--- src/rtl/if_id_pipeline_pkg.sv ---
// Shared constants and bundles for the fetch / decode boundary.
// Field positions are also consumed by the ID/EXE stage.
package if_id_pipeline_pkg;

  localparam logic [31:0] NOP_INSTR = 32'h0000_0000;
  localparam logic [31:0] PC_STEP   = 32'd4;

  localparam int RN_HI = 19;
  localparam int RN_LO = 16;
  localparam int RM_HI = 3;
  localparam int RM_LO = 0;
  localparam int RD_HI = 15;
  localparam int RD_LO = 12;

  typedef struct packed {
    logic [31:0] instr;
    logic [31:0] pc;
    logic        valid;
  } if_id_t;

  function automatic logic [3:0] rn_of(
    input logic [31:0] instr
  );
    return instr[RN_HI:RN_LO];
  endfunction

  function automatic logic [3:0] rm_of(
    input logic [31:0] instr
  );
    return instr[RM_HI:RM_LO];
  endfunction

endpackage

--- src/rtl/if_id_pipeline_hazard.sv ---
// Load-use hazard compare between the word in ID and the load in EXE.
// Both source fields are checked regardless of instruction class.
module load_use_hazard_unit
  import if_id_pipeline_pkg::*;
(
  input  logic        id_valid,
  input  logic [31:0] id_instr,
  input  logic        exe_load,
  input  logic        exe_rf_en,
  input  logic [3:0]  exe_rd,
  output logic        stall
);

  logic rn_hit;
  logic rm_hit;

  assign rn_hit = (rn_of(id_instr) == exe_rd);
  assign rm_hit = (rm_of(id_instr) == exe_rd);

  assign stall = id_valid
               & exe_load
               & exe_rf_en
               & (rn_hit | rm_hit);

endmodule

--- src/rtl/if_id_pipeline.sv ---
// Fetch stage: PC register, IF/ID register and stall counter.
// Branch beats stall; freeze beats everything.
module if_id_pipeline
  import if_id_pipeline_pkg::*;
#(
  parameter logic [31:0] RESET_PC  = 32'h0000_0000,
  parameter logic [31:0] NOP_INSTR = if_id_pipeline_pkg::NOP_INSTR,
  parameter int          CNT_W     = 16
) (
  input  logic             clk,
  input  logic             reset,
  output logic [31:0]      imem_addr,
  input  logic [31:0]      imem_data,
  input  logic             freeze,
  input  logic             branch_taken,
  input  logic [31:0]      branch_target,
  input  logic             EXE_load_instr,
  input  logic             EXE_RF_enable,
  input  logic [3:0]       EXE_Rd_num,
  output logic [31:0]      ID_instruction,
  output logic [31:0]      ID_PC,
  output logic             ID_valid,
  output logic             hazard_stall,
  output logic [CNT_W-1:0] stall_count
);

  logic [31:0]      pc_q;
  logic [31:0]      pc_d;
  logic [31:0]      pc_plus4;
  if_id_t           if_id_q;
  if_id_t           if_id_d;
  logic [CNT_W-1:0] cnt_q;
  logic [CNT_W-1:0] cnt_d;

  logic do_branch;
  logic do_stall;
  logic do_adv;

  load_use_hazard_unit u_hazard (
    .id_valid  (if_id_q.valid),
    .id_instr  (if_id_q.instr),
    .exe_load  (EXE_load_instr),
    .exe_rf_en (EXE_RF_enable),
    .exe_rd    (EXE_Rd_num),
    .stall     (hazard_stall)
  );

  assign pc_plus4 = pc_q + PC_STEP;

  // One-hot action so the decoder below never sees overlap.
  assign do_branch = !freeze & branch_taken;
  assign do_stall  = !freeze & !branch_taken & hazard_stall;
  assign do_adv    = !freeze & !branch_taken & !hazard_stall;

  always_comb begin
    pc_d    = pc_q;
    if_id_d = if_id_q;
    cnt_d   = cnt_q;
    unique case (1'b1)
      do_branch: begin
        pc_d          = branch_target;
        if_id_d.instr = NOP_INSTR;
        if_id_d.valid = 1'b0;
      end
      do_stall: begin
        if (cnt_q != '1)
          cnt_d = cnt_q + CNT_W'(1);
      end
      do_adv: begin
        pc_d          = pc_plus4;
        if_id_d.instr = imem_data;
        if_id_d.pc    = pc_plus4;
        if_id_d.valid = 1'b1;
      end
      default: ;
    endcase
  end

  always_ff @(posedge clk or posedge reset) begin
    if (reset) begin
      pc_q          <= RESET_PC;
      if_id_q.instr <= NOP_INSTR;
      if_id_q.pc    <= '0;
      if_id_q.valid <= 1'b0;
      cnt_q         <= '0;
    end else begin
      pc_q    <= pc_d;
      if_id_q <= if_id_d;
      cnt_q   <= cnt_d;
    end
  end

  assign imem_addr      = pc_q;
  assign ID_instruction = if_id_q.instr;
  assign ID_PC          = if_id_q.pc;
  assign ID_valid       = if_id_q.valid;
  assign stall_count    = cnt_q;

endmodule
--- config.mk ---
export PLATFORM = ihp-sg13g2
export DESIGN_NAME = if_id_pipeline
export DESIGN_NICKNAME = d
export VERILOG_FILES = /design/src/rtl/if_id_pipeline_pkg.sv /design/src/rtl/if_id_pipeline_hazard.sv /design/src/rtl/if_id_pipeline.sv
export SDC_FILE = /design/constraint.sdc
export NUM_CORES = 1
export LEC_CHECK = 0
export BUFFER_PORTS_ARGS = -buffer_cell sg13g2_buf_1
export CORE_MARGIN = 18
export CORE_UTILIZATION = 50
export CTS_BUF_LIST = sg13g2_buf_8
export CTS_CLUSTER_SIZE = 5
export DETAILED_ROUTE_END_ITERATION = 16
export HOLD_SLACK_MARGIN = 0.12
export PLACE_DENSITY = 0.75
export SLEW_MARGIN = 10
export SYNTH_ARGS = -nofsm -noshare
export SYNTH_HDL_FRONTEND = slang
export SYNTH_SLANG_ARGS = --single-unit
--- constraint.sdc ---
create_clock -name clk -period 6.73 [get_ports clk]
set_input_delay 1.6825 -clock clk [delete_from_list [all_inputs] [get_ports clk]]
set_output_delay 1.6825 -clock clk [all_outputs]
set_load 0.01 [all_outputs]
# == After elaboration in Yosys (flattened, before gate mapping) ==
# Cells that the tools add are included.
# word_totals
in_bits,74
word_cells,26
reg_bits,113
output_inout_bits,114
# classes
eq_ne,3
muxes,3
n_bitwise,8
n_reduce_logical,5
add_sub_neg,2
# ops
operator,n
$pmux W32 S2,2
$add A32 B3 Y32 const B,1
$add A16 B1 Y16 const B,1
$ne A16 B16 Y1 const B,1
$eq A4 B4 Y1,2
$and A1 B1 Y1,7
$logic_not A1 Y1,3
$pmux W1 S2,1
$reduce_and A2 Y1,1
$reduce_bool A2 Y1,1
$or A1 B1 Y1,1

# == Depth between registers and ports, before layout ==
# Gate-level depths: netlist (run 1).
# depth
word_depth,6
mapped_depth,9
ltp_nobuf,7

# == Modules after synthesis ==
# A second synthesis (run 1) with hierarchy kept.
# hier_totals
cells_unflattened,580
area_unflattened_um2,9975.0
# by_module_without_submodules
module,area_each_um2,seq_area_each_um2,n_inst,cells_per_inst
if_id_pipeline,9819.0,5535.7,1,568
load_use_hazard_unit,156.0,0.0,1,12

# == Worst setup path before layout (run 1) ==
# OpenSTA, ideal clock, no wires.
# synth_timing
kind,input-to-output
start,in EXE_Rd_num[1]
end,out hazard_stall
t_arrival_ps,2354
t_required_ps,5047
stages,6
setup_slack_ps,2694
path_buffers,2
cell_sequence,xnor2_1 > nand4_1 > a21o_1 > buf_1 > inv_1 > buf_1
# synth_between
elab_chain_len,3
elab_cells_between_ends,4
cone_classes,eq/ne: 2; bitwise: 2
# synth_lines
element,line,text
start: declaration,if_id_pipeline.sv:19,"input logic [3:0] EXE_Rd_num,"
"$eq A4 B4 Y1, on equally long branches","if_id_pipeline_hazard.sv:17, if_id_pipeline_hazard.sv:18",
$or A1 B1 Y1 *,if_id_pipeline_hazard.sv:23,& (rn_hit | rm_hit);
$and A1 B1 Y1 *,if_id_pipeline_hazard.sv:23,
end: declaration,if_id_pipeline.sv:23,"output logic hazard_stall,"
# Every way passes the cells marked *; elsewhere a longest branch is shown, timed or not.

# == Final worst setup path (run 1) ==
# layout_timing
start,in EXE_Rd_num[3]
end,out hazard_stall
# Same word-level chain as after synthesis.

==> impl_metrics.tcl, run 1 <==
set metrics [dict create \
    hold_depth 2 \
    initial_core_util_pct 50.9 \
    switching_power_uw 426 \
    critical_path_class "in -> out" \
    grt_max_degree 17 \
    synth_area_per_cell_um2 16.4 \
    maxCapViolCount 0 \
    metal2_length_um 12600 \
    reg2reg_slack_ns 4.57 \
    hold-worst-slack_ns 0.278 \
    ctsHoldBuffers 0 \
    end_kind "output pin" \
    place.gp.congestion 0.601 \
    whs_endpoint "ID_PC[16]" \
    violations "max-fanout violations" \
    p_int_mw 1.64 \
    synth_top_area_share_pct 52.2 \
    finalCritPeriodShare_pct 61.2 \
    via_count 5521 \
    max_slew_margin_pct 83.3 \
    antennaDiodeCount 0 \
    grt_use_total_pct 10.2 \
    place_ws_ns 2.59 \
    syn2layout_area_growth_pct 24.0 \
    yosysTopAreaCell "dfrbpq_1" \
    hold_viol 0 \
    setup_ws_ns 2.61 \
    clock_sinks 113 \
    fin_nets 965 \
    netlist_top_cells_area "dfrbpq_1 52%, o21ai_1 7.4%, nand3_1 5.2%, xnor2_1 4.9%, nand2_1 4.0%" \
    path_max_fanout 6 \
    ir_worst_vdd_mv 1.31 \
    synth.distinct_cells 32 \
    drt_iter0_drc 365 \
    fp.coreArea_um2 20800 \
    holdCritPathClass "reg -> reg" \
    crit_chain "buf_1 > xnor2_1 > nand4_1 > a21o_1 > inv_1 > buf_1" \
    setup_viol 0 \
    seqCellArea_um2 5540 \
    r2r_end "ID_instruction[3]" \
    place_area_um2 11900 \
    comb_power_share_pct 10.4 \
    timing.hold.worst.start "ID_PC[16]" \
    cts_tree "done" \
    drv_fanout 1 \
    drive_above_1_share_pct 6.19 \
    post-route-cell-area_um2 13100 \
    worstPathRequired_ns 5.05 \
    antenna_found_initial 0 \
    antenna_left 0 \
    die_w_um 182 \
    multi_input_area_um2 4260 \
    postCtsSetupBuffers 0 \
    critPathTopFamily "buffers and inverters" \
    gr-total-overflow 0 \
    cpMostUsedCell "buf_1" \
    p_sw_share_pct 20.6 \
    ys_seq_elements 113 \
    taps 0 \
    reg2regPathDepth 12 \
    ctsResizeCount 0 \
    clk_latency_ns 0.30 \
    fin_cells 904 \
    clkPwrFrac_pct 38.1 \
    critical_path.slowest_cell "a21o_1" \
    cp-start-kind "input pin" \
    cts_buffers 49 \
    dp.cells 840 \
    drt-total-wl_um 25300 \
    routedWlPerCell_um 28.0 \
    seq_area_frac_synth_pct 52.2 \
    drtPass1Iterations 5 \
    yosysWarnings 1 \
    row_count 38 \
    grt_pass1_wl_um 38800 \
    syn_inst 648 \
    skew_ns 0.0158 \
    wl_metal4_um 921 \
    fin_crit_ns 4.12 \
    synth_fp_nets 722 \
    regToRegStartpoint "ID_instruction[1]" \
    path_buf_inv 3 \
    via_per_inst 6.11 \
    hpwl_um 19800 \
    fillers 1074 \
    power.leakage_nw 559 \
    fmax_mhz 243 \
    drv_slew 0 \
    htree_num_levels 5 \
    power_density_nw_per_um2 157 \
    synth.cell_area_um2 10600 \
    clk_pin_slew_worst_paths_ns 0.02 \
    rsz0062_at_grt "false" \
    root_buffer "buf_8" \
    die_area_um2 33000 \
    worst-path-stages 6 \
    p_seq_share_pct 51.4 \
    dr_wl_metal3_um 11800 \
    slowest_delay_ns 0.16 \
    cp.arrival_ns 2.44 \
    tns_ns 0 \
    drc 0 \
    ys.flop_type "dfrbpq_1" \
    clk_path_buf_depth 3 \
    grt_pass1_vias 5513 \
    worst_pin_slew_ns 0.420 \
    port_buffers 187 \
    num_io_pins 188 \
    die_y_um 182 \
    status "complete, but fails checks" \
]
## layer usage
metal	track usage [%]	vias to the layer above	part of all wire (%)
Metal1	-	2794	-
Metal4	0.285	2	3.6
Metal2	25.4	2565	50
Metal3	16.3	160	47
Metal5	0	-	0.039
## state kept, by name, indices dropped and copies added (netlist names)
| name | cells |
|---|---|
| ID_valid | 1 |
| stall_count | 16 |
| ID_instruction | 32 |
| ID_PC | 32 |
| imem_addr | 32 |
## layout make-up
type | instances | area share, %
clock inverter | 15 | 0.621
sequential | 113 | 42.1
inverter | 52 | 2.15
multi-input combinational | 423 | 32.4
timing repair buffer | 252 | 13.9
clock buffer | 49 | 8.79
## layout by cell type (no fill, tap or decap)
master	count
a21o_1	4
a21oi_1	10
a221oi_1	9
a22oi_1	13
and2_1	9
and3_1	5
and4_1	8
buf_1	252
buf_8	49
dfrbpq_1	113
inv_1	67
mux2_1	8
nand2_1	59
nand2_2	1
nand2b_1	12
nand3_1	61
nand4_1	18
nor2_1	31
nor2_2	1
nor2b_1	3
nor3_1	22
nor3_2	4
nor4_1	4
nor4_2	1
o21ai_1	86
or2_1	3
or4_1	3
xnor2_1	36
xor2_1	12
## cells by family (layout without fill, tap and decap cells)
family | count (synthesis) | count (layout) | share of synthesized area (%)
and+or+nand+nor | 245 | 245 | 21.0
buffers and inverters | 112 | 368 | 7.57
DFF | 113 | 113 | 52.2
xor gates and xnor gates | 48 | 48 | 6.58
AOI/OAI and AO/OA | 122 | 122 | 11.3
muxes | 8 | 8 | 1.37
## synthesized netlist by cell type (all sizes together), types with 12 or more instances
| library cell | n |
|---|---|
| a22oi | 13 |
| buf | 60 |
| dfrbpq | 113 |
| inv | 52 |
| nand2 | 60 |
| nand2b | 12 |
| nand3 | 61 |
| nand4 | 18 |
| nor2 | 32 |
| nor3 | 26 |
| o21ai | 86 |
| xnor2 | 36 |
| xor2 | 12 |
## power groups by stage
stage,logic (mW),clock network (mW),registers (mW)
floorplan,0.118,0,1.07
global placement,0.212,0,1.06
detailed placement,0.216,0,1.07
CTS,0.218,0.791,1.06
global route,0.239,0.831,1.07
finish,0.215,0.786,1.06
## per-stage QoR
stage / utilization, % / power (mW)
after floorplan: - / 1.19
after global placement: 57.2 / 1.28
after detailed placement: 57.2 / 1.28
after CTS: 63.1 / 2.07
after global routing: 63.1 / 2.14
final: 63.1 / 2.06
## worst reg2reg max path, stage delays in order, from the launching register on
cell and delay [ns]:
dfrbpq_1 0.22, xnor2_1 0.11, nand4_1 0.12, a21o_1 0.16, buf_1 0.16, nand2_1 0.14, buf_1 0.19, buf_1 0.20
buf_1 0.18, buf_1 0.19, buf_1 0.18, nand3_1 0.12, o21ai_1 0.06
## worst max-delay path by stage
| stage | from | to | slack [ns] |
|---|---|---|---|
| after floorplan | EXE_Rd_num[1] | hazard_stall | 2.69 |
| after global placement | EXE_Rd_num[3] | hazard_stall | 2.59 |
| after detailed placement | EXE_Rd_num[3] | hazard_stall | 2.59 |
| after CTS | EXE_Rd_num[3] | hazard_stall | 2.58 |
| after global routing | EXE_Rd_num[3] | hazard_stall | 2.53 |
| final | EXE_Rd_num[3] | hazard_stall | 2.61 |
Power figures use the tool's default switching activity.
==> run 2: changes to the inputs <==
--- a/config.mk
+++ b/config.mk
@@ -5,6 +5,7 @@
 export SDC_FILE = /design/constraint.sdc
 export NUM_CORES = 1
 export LEC_CHECK = 0
+export ABC_AREA = 1
 export BUFFER_PORTS_ARGS = -buffer_cell sg13g2_buf_1
 export CORE_MARGIN = 18
 export CORE_UTILIZATION = 50
@@ -12,7 +13,7 @@
 export CTS_CLUSTER_SIZE = 5
 export DETAILED_ROUTE_END_ITERATION = 16
 export HOLD_SLACK_MARGIN = 0.12
-export PLACE_DENSITY = 0.75
+export PLACE_DENSITY = 0.77
 export SLEW_MARGIN = 10
 export SYNTH_ARGS = -nofsm -noshare
 export SYNTH_HDL_FRONTEND = slang
==> constraint.sdc (replaced) <==
create_clock -name clk -period 3.9 [get_ports clk]
set_input_delay 0.975 -clock clk [delete_from_list [all_inputs] [get_ports clk]]
set_output_delay 0.975 -clock clk [all_outputs]
set_load 0.01 [all_outputs]
==> run 2 against run 1 <==
  * The flow still finishes with violations (max-fanout violations)
  * Register-to-register slack worse by 3.0 ns
  * Routed wire length fell by 13%
  * Power increased by 70%
  * Via count fell by 11%
  * Largest power group unchanged
  * Hold slack better by 0.0080 ns
  * Non-clock buffer count fell by 14
  * Cell count decreased by 3.7%
  * Count of clock-buffer cells in the layout stayed put
  * First-iteration DRC count shrank 25%
  * Critical endpoint is now ID_instruction[23]
==> impl_metrics.tcl, run 2 <==
set metrics [dict create \
    status "complete, but fails checks" \
    violations "max-fanout violations" \
    seqCellArea_um2 5540 \
    initial_core_util_pct 50.9 \
    die_y_um 174 \
    worstPathRequired_ns 4.05 \
    drc 0 \
    rsz0062_at_grt "false" \
    p_int_mw 2.80 \
    ys.flop_type "dfrbpq_1" \
    root_buffer "buf_8" \
    via_per_inst 5.62 \
    ctsResizeCount 0 \
    cts_tree "done" \
    yosysTopAreaCell "dfrbpq_1" \
    synth.cell_area_um2 9530 \
    final_common_cell "buf_1" \
    finalCritPeriodShare_pct 69.0 \
    power.leakage_nw 479 \
    postCtsSetupBuffers 0 \
    antenna_left 0 \
    p_sw_share_pct 20.2 \
    critical_path.slowest_cell "nor2_1" \
    drtPass1Iterations 5 \
    max_slew_margin_pct 82.7 \
    grt_max_degree 17 \
    cpMostUsedCell "buf_1" \
    gr-total-overflow 0 \
    fin_cells 871 \
    clk_pin_slew_worst_paths_ns 0.02 \
    layout_common_cells "238 x buf_1, 135 x inv_1, 113 x dfrbpq_1, 89 x o21ai_1, 82 x nand2_1" \
    crit_chain "buf_1 > xor2_1 > nor3_1 > a22oi_1 > nor2_1 > inv_1 > nand2_1 > inv_1 > nor2_1 > buf_1 > buf_1 > buf_1 > nand2_1 > o21ai_1" \
    dp.cells 807 \
    synth_fp_nets 669 \
    end_kind "flop" \
    clk_path_buf_depth 3 \
    cp.arrival_ns 2.85 \
    routedWlPerCell_um 25.2 \
    via_count 4894 \
    die_w_um 174 \
    p_seq_share_pct 51.6 \
    power_density_nw_per_um2 285 \
    comb_power_share_pct 10.0 \
    slowest_delay_ns 0.30 \
    grt_pass1_vias 5105 \
    critical_path_class "in -> reg" \
    fp.coreArea_um2 18700 \
    port_buffers 187 \
    num_io_pins 188 \
    hpwl_um 17400 \
    ctsHoldBuffers 0 \
    drv_fanout 1 \
    setup_viol 0 \
    drt-total-wl_um 22000 \
    cts_buffers 49 \
    antenna_found_initial 0 \
    fin_nets 932 \
    fillers 935 \
    row_count 36 \
    antennaDiodeCount 0 \
    drive_above_1_share_pct 7.00 \
    drt_iter0_drc 274 \
    drv_slew 0 \
    fin_crit_ns 2.69 \
    grt_use_total_pct 9.79 \
    synth_top_area_share_pct 58.1 \
    grt_pass1_wl_um 34400 \
    multi_input_area_um2 3140 \
    die_area_um2 30300 \
    skew_ns 0.00519 \
    seq_area_frac_synth_pct 58.1 \
    hold_viol 0 \
    synth_common_cells "120 x inv_1, 113 x dfrbpq_1, 89 x o21ai_1" \
    worst_pin_slew_ns 0.433 \
    tns_ns 0 \
    yosys.cell_count.top_type "inv_1" \
    syn_inst 595 \
    clkPwrFrac_pct 38.4 \
    ir_worst_vdd_mv 3.34 \
    netlist_top_cells_area "dfrbpq_1 58%, o21ai_1 8.5%, inv_1 6.9%, nand2_1 6.2%, a22oi_1 3.0%" \
    synth.distinct_cells 27 \
    switching_power_uw 709 \
    holdCritPathClass "reg -> reg" \
    fmax_mhz 371 \
    ys_seq_elements 113 \
    synth_area_per_cell_um2 16.0 \
    yosysWarnings 1 \
    place.gp.congestion 0.606 \
    cp-start-kind "input pin" \
    htree_num_levels 5 \
    path_max_fanout 8 \
    clk_latency_ns 0.29 \
    maxCapViolCount 0 \
    syn2layout_area_growth_pct 29.0 \
    clock_sinks 113 \
    taps 0 \
]
## run 2: cell types whose count changed after synthesis, moves of 8 or more
cell      previous run  this run
a221oi_1             9         0
nor3_1              22        10
buf_2               12         1
and4_1               8         0
nand2b_1            12         2
nand3_1             61        29
buf_1               45        24
nand2_1             59        82
a22oi_1             13        26
nand4_1             18         9
xnor2_1             36        17
inv_1               52       120
## run 2: layer usage
metal / vias up / wire, um / track usage, %
Metal3: 139 / 10100 / 15.8
Metal2: 2210 / 11300 / 24.2
Metal5: - / 0 / 0
Metal1: 2545 / - / -
Metal4: 0 / 613 / 0.0893
## run 2: worst max-delay path: cells and delay by family
family	cells	cell delay [ns]
buffers and inverters	6	0.88
XOR/XNOR	1	0.11
AND/OR/NAND/NOR	5	0.76
AO/OA/AOI/OAI	2	0.13
## run 2: power groups by stage
stage                     clock [mW]  combinational, mW  sequential (mW)
after floorplan                    0              0.161             1.84
after global placement             0              0.340             1.81
after detailed placement           0              0.350             1.82
after CTS                       1.36              0.355             1.81
after global routing            1.42              0.392             1.82
final                           1.35              0.350             1.81
## run 2: worst paths after layout
check,startpoint,to,slack (ns),depth (start not counted)
setup reg to reg,imem_addr[2],imem_addr[29],1.59,14
max in group asynchronous,reset,ID_PC[1],2.04,5
hold reg to reg,ID_instruction[8],ID_instruction[8],0.29,2
hold / removal,ID_instruction[8],ID_instruction[8],0.29,2
min in group asynchronous,reset,imem_addr[25],1.07,2
setup / recovery,EXE_Rd_num[3],ID_instruction[23],1.21,14
## run 2: area by class of cell
class | count | share of cell area (%)
flip-flops and latches | 113 | 45.0
inverters | 121 | 5.37
clock buffers | 49 | 9.40
clock inverters | 15 | 0.664
multi-input cells | 335 | 25.5
repair buffers | 238 | 14.0
## run 2: cells by family (layout without fill, tap and decap cells)
group	after synthesis	count (layout)	synth area share [%]
mux	2	2	0.381
compound gates	130	130	13.1
xor+xnor	22	22	3.35
simple gates	181	181	16.1
flops	113	113	58.1
buf+inv	147	423	9.00
## run 2: through the flow
| stage | setup WS (ns) | area, um2 | utilization [%] | power, mW | hold slack (ns) |
|---|---|---|---|---|---|
| finish | 1.21 | 12300 | 65.6 | 3.51 | 0.286 |
| global route | 0.968 | 12300 | 65.6 | 3.64 | 0.305 |
| CTS | 1.18 | 12300 | 65.6 | 3.52 | 0.288 |
| detailed placement | 0.883 | 11100 | 59.0 | 2.17 | 0.281 |
| global placement | 1.01 | 11100 | 59.0 | 2.15 | 0.277 |
| floorplan | 0.778 | 9530 | - | 2.00 | 0.289 |
==> run 3: changes to the inputs <==
--- a/config.mk
+++ b/config.mk
@@ -8,7 +8,7 @@
 export ABC_AREA = 1
 export BUFFER_PORTS_ARGS = -buffer_cell sg13g2_buf_1
 export CORE_MARGIN = 18
-export CORE_UTILIZATION = 50
+export CORE_UTILIZATION = 48
 export CTS_BUF_LIST = sg13g2_buf_8
 export CTS_CLUSTER_SIZE = 5
 export DETAILED_ROUTE_END_ITERATION = 16
==> constraint.sdc (replaced) <==
create_clock -name clk -period 2.3 [get_ports clk]
set_input_delay 0.575 -clock clk [delete_from_list [all_inputs] [get_ports clk]]
set_output_delay 0.575 -clock clk [all_outputs]
set_load 0.01 [all_outputs]
==> run 3 against run 2 <==
  * The flow still finishes with violations (max-fanout violations)
  * Power rose by 70%
  * Core utilization fell by 2.0 points
  * Global-route usage fell by 0.24 points
  * Critical path type is now reg -> reg
==> impl_metrics.tcl, run 3 (synthesized netlist as in run 2, its figures left out) <==
set metrics [dict create \
    grt_pass1_wl_um 34300 \
    total_power_mw 5.96 \
    drtPass1Iterations 4 \
    drive_above_1_share_pct 8.04 \
    clk_pin_slew_worst_paths_ns 0.02 \
    via_count 4985 \
    p_sw_share_pct 20.3 \
    holdCritPathClass "reg -> reg" \
    die_area_um2 31300 \
    path_max_fanout 4 \
    syn2layout_area_growth_pct 31.2 \
    critical_path.slowest_cell "nand4_1" \
    ir_worst_vdd_mv 13.0 \
    clk_path_buf_depth 3 \
    grt_use_total_pct 9.55 \
    skew_ns 0.00548 \
    worst-path-stages 13 \
    worstPathRequired_ns 2.46 \
    antenna_found_initial 0 \
    hold-worst-slack_ns 0.286 \
    r2r_end "imem_addr[28]" \
    row_count 37 \
    gr-total-overflow 0 \
    initial_core_util_pct 48.5 \
    fp.coreArea_um2 19700 \
    crit_end "imem_addr[28]" \
    antennaDiodeCount 0 \
    power_density_nw_per_um2 476 \
    place.gp.congestion 0.584 \
    num_io_pins 188 \
    grt_max_degree 17 \
    fin_crit_ns 2.24 \
    maxCapViolCount 0 \
    setup_viol 0 \
    status "complete, but fails checks" \
    worst_pin_slew_ns 0.235 \
    power.leakage_nw 520 \
    finalCritPeriodShare_pct 97.6 \
    die_w_um 177 \
    critPathTopFamily "simple AND/OR/NAND/NOR gates" \
    cp-start-kind "flop" \
    ctsHoldBuffers 0 \
    layout_common_cells "257 x buf_1, 134 x inv_1, 110 x dfrbpq_1, 89 x o21ai_1, 81 x nand2_1" \
    post-route-cell-area_um2 12500 \
    setup_ws_ns 0.0551 \
    reg2regPathDepth 13 \
    root_buffer "buf_8" \
    clkPwrFrac_pct 38.3 \
    fmax_mhz 445 \
    cp.arrival_ns 2.40 \
    hold_viol 0 \
    die_y_um 177 \
    p_int_mw 4.75 \
    cts_buffers 49 \
    drv_slew 0 \
    final_util_pct 63.6 \
    hpwl_um 17600 \
    clk_latency_ns 0.30 \
    drt-total-wl_um 22700 \
    fin_nets 957 \
    end_kind "flop" \
    rsz0062_at_grt "true" \
    via_per_inst 5.56 \
    place_ws_ns 0.0832 \
    place_area_um2 11100 \
    comb_power_share_pct 10.2 \
    htree_num_levels 5 \
    slowest_delay_ns 0.23 \
    drt_iter0_drc 315 \
    grt_pass1_vias 5168 \
    antenna_left 0 \
    drv_fanout 1 \
    p_seq_share_pct 51.5 \
    drc 0 \
    final_common_cell "buf_1" \
    regToRegStartpoint "imem_addr[2]" \
    path_buf_inv 1 \
    port_buffers 187 \
    reg2reg_slack_ns 0.06 \
    violations "max-fanout violations" \
    taps 0 \
    clock_sinks 113 \
    crit_chain "nand3_1 > nor3_2 > nand4_1 > nor3_2 > nand4_1 > buf_2 > nor3_2 > nand4_1 > nor3_2 > nand4_1 > nand2_1 > nand3_1 > a22oi_1" \
    cts_tree "done" \
    routedWlPerCell_um 25.4 \
    worstSetupStartpoint "imem_addr[2]" \
    switching_power_mw 1.21 \
    critical_path_class "reg -> reg" \
    max_slew_margin_pct 90.6 \
]
==> run 3: cell types whose count changed in the layout (fill, tap and decap cells not counted), sizes merged <==
cell / delta
buf: +25
==> run 3: how the worst min path moves through the flow <==
| stage | start | end | slack (ns) | cells past startpoint |
|---|---|---|---|---|
| after floorplan | imem_addr[0] | imem_addr[0] | 0.29 | 2 |
| after global placement | ID_instruction[29] | ID_instruction[29] | 0.28 | 2 |
| after detailed placement | ID_instruction[14] | ID_instruction[14] | 0.28 | 2 |
| after CTS | ID_instruction[30] | ID_instruction[30] | 0.29 | 2 |
| after global routing | ID_instruction[30] | ID_instruction[30] | 0.30 | 2 |
| final | ID_instruction[10] | ID_instruction[10] | 0.29 | 2 |
==> run 3: power by group through the flow <==
stage               Combinational, mW  Sequential (mW)  Clock, mW
floorplan                       0.274             3.11          0
global placement                0.586             3.07          0
detailed placement              0.601             3.08          0
CTS                             0.606             3.07       2.31
global route                    0.680             3.09       2.42
finish                          0.607             3.07       2.28
==> run 3: cell type report <==
class,instances,area [um2]
fillers,1028,7170
flip-flops and latches,113,5540
multi-input cells,335,3140
repair buffers,263,1920
clock buffers,49,1160
inverters,121,662
clock inverters,15,81.6
==> run 3: metal layers <==
layer | wire length (um) | share of wire [%] | GRT usage, % | vias up
Metal3 | 10500 | 46 | 15.8 | 116
Metal1 | - | - | - | 2591
Metal4 | 525 | 2.3 | 0 | 5
Metal5 | 14 | 0.062 | 0 | -
Metal2 | 11700 | 51 | 23.2 | 2273
==> run 3: timing repair <==
action | CTS | global route
setup endpoints to repair | 0 | 18
gates resized for setup | 0 | 5
setup buffers | 0 | 22
endpoints found under the hold margin | 0 | 0
==> run 3: through the flow <==
| step | TNS [ns] | instances |
|---|---|---|
| after floorplan | 0 | 595 |
| after global placement | 0 | 810 |
| after detailed placement | 0 | 810 |
| after CTS | 0 | 874 |
| after global routing | -0.487 | 896 |
| final | 0 | 896 |
==> run 3: worst min-delay path: cells and delay by family (launching register included) <==
kind	cells	cell delay, ns
flops	1	0.17
simple gates	1	0.04
compound gates	1	0.04
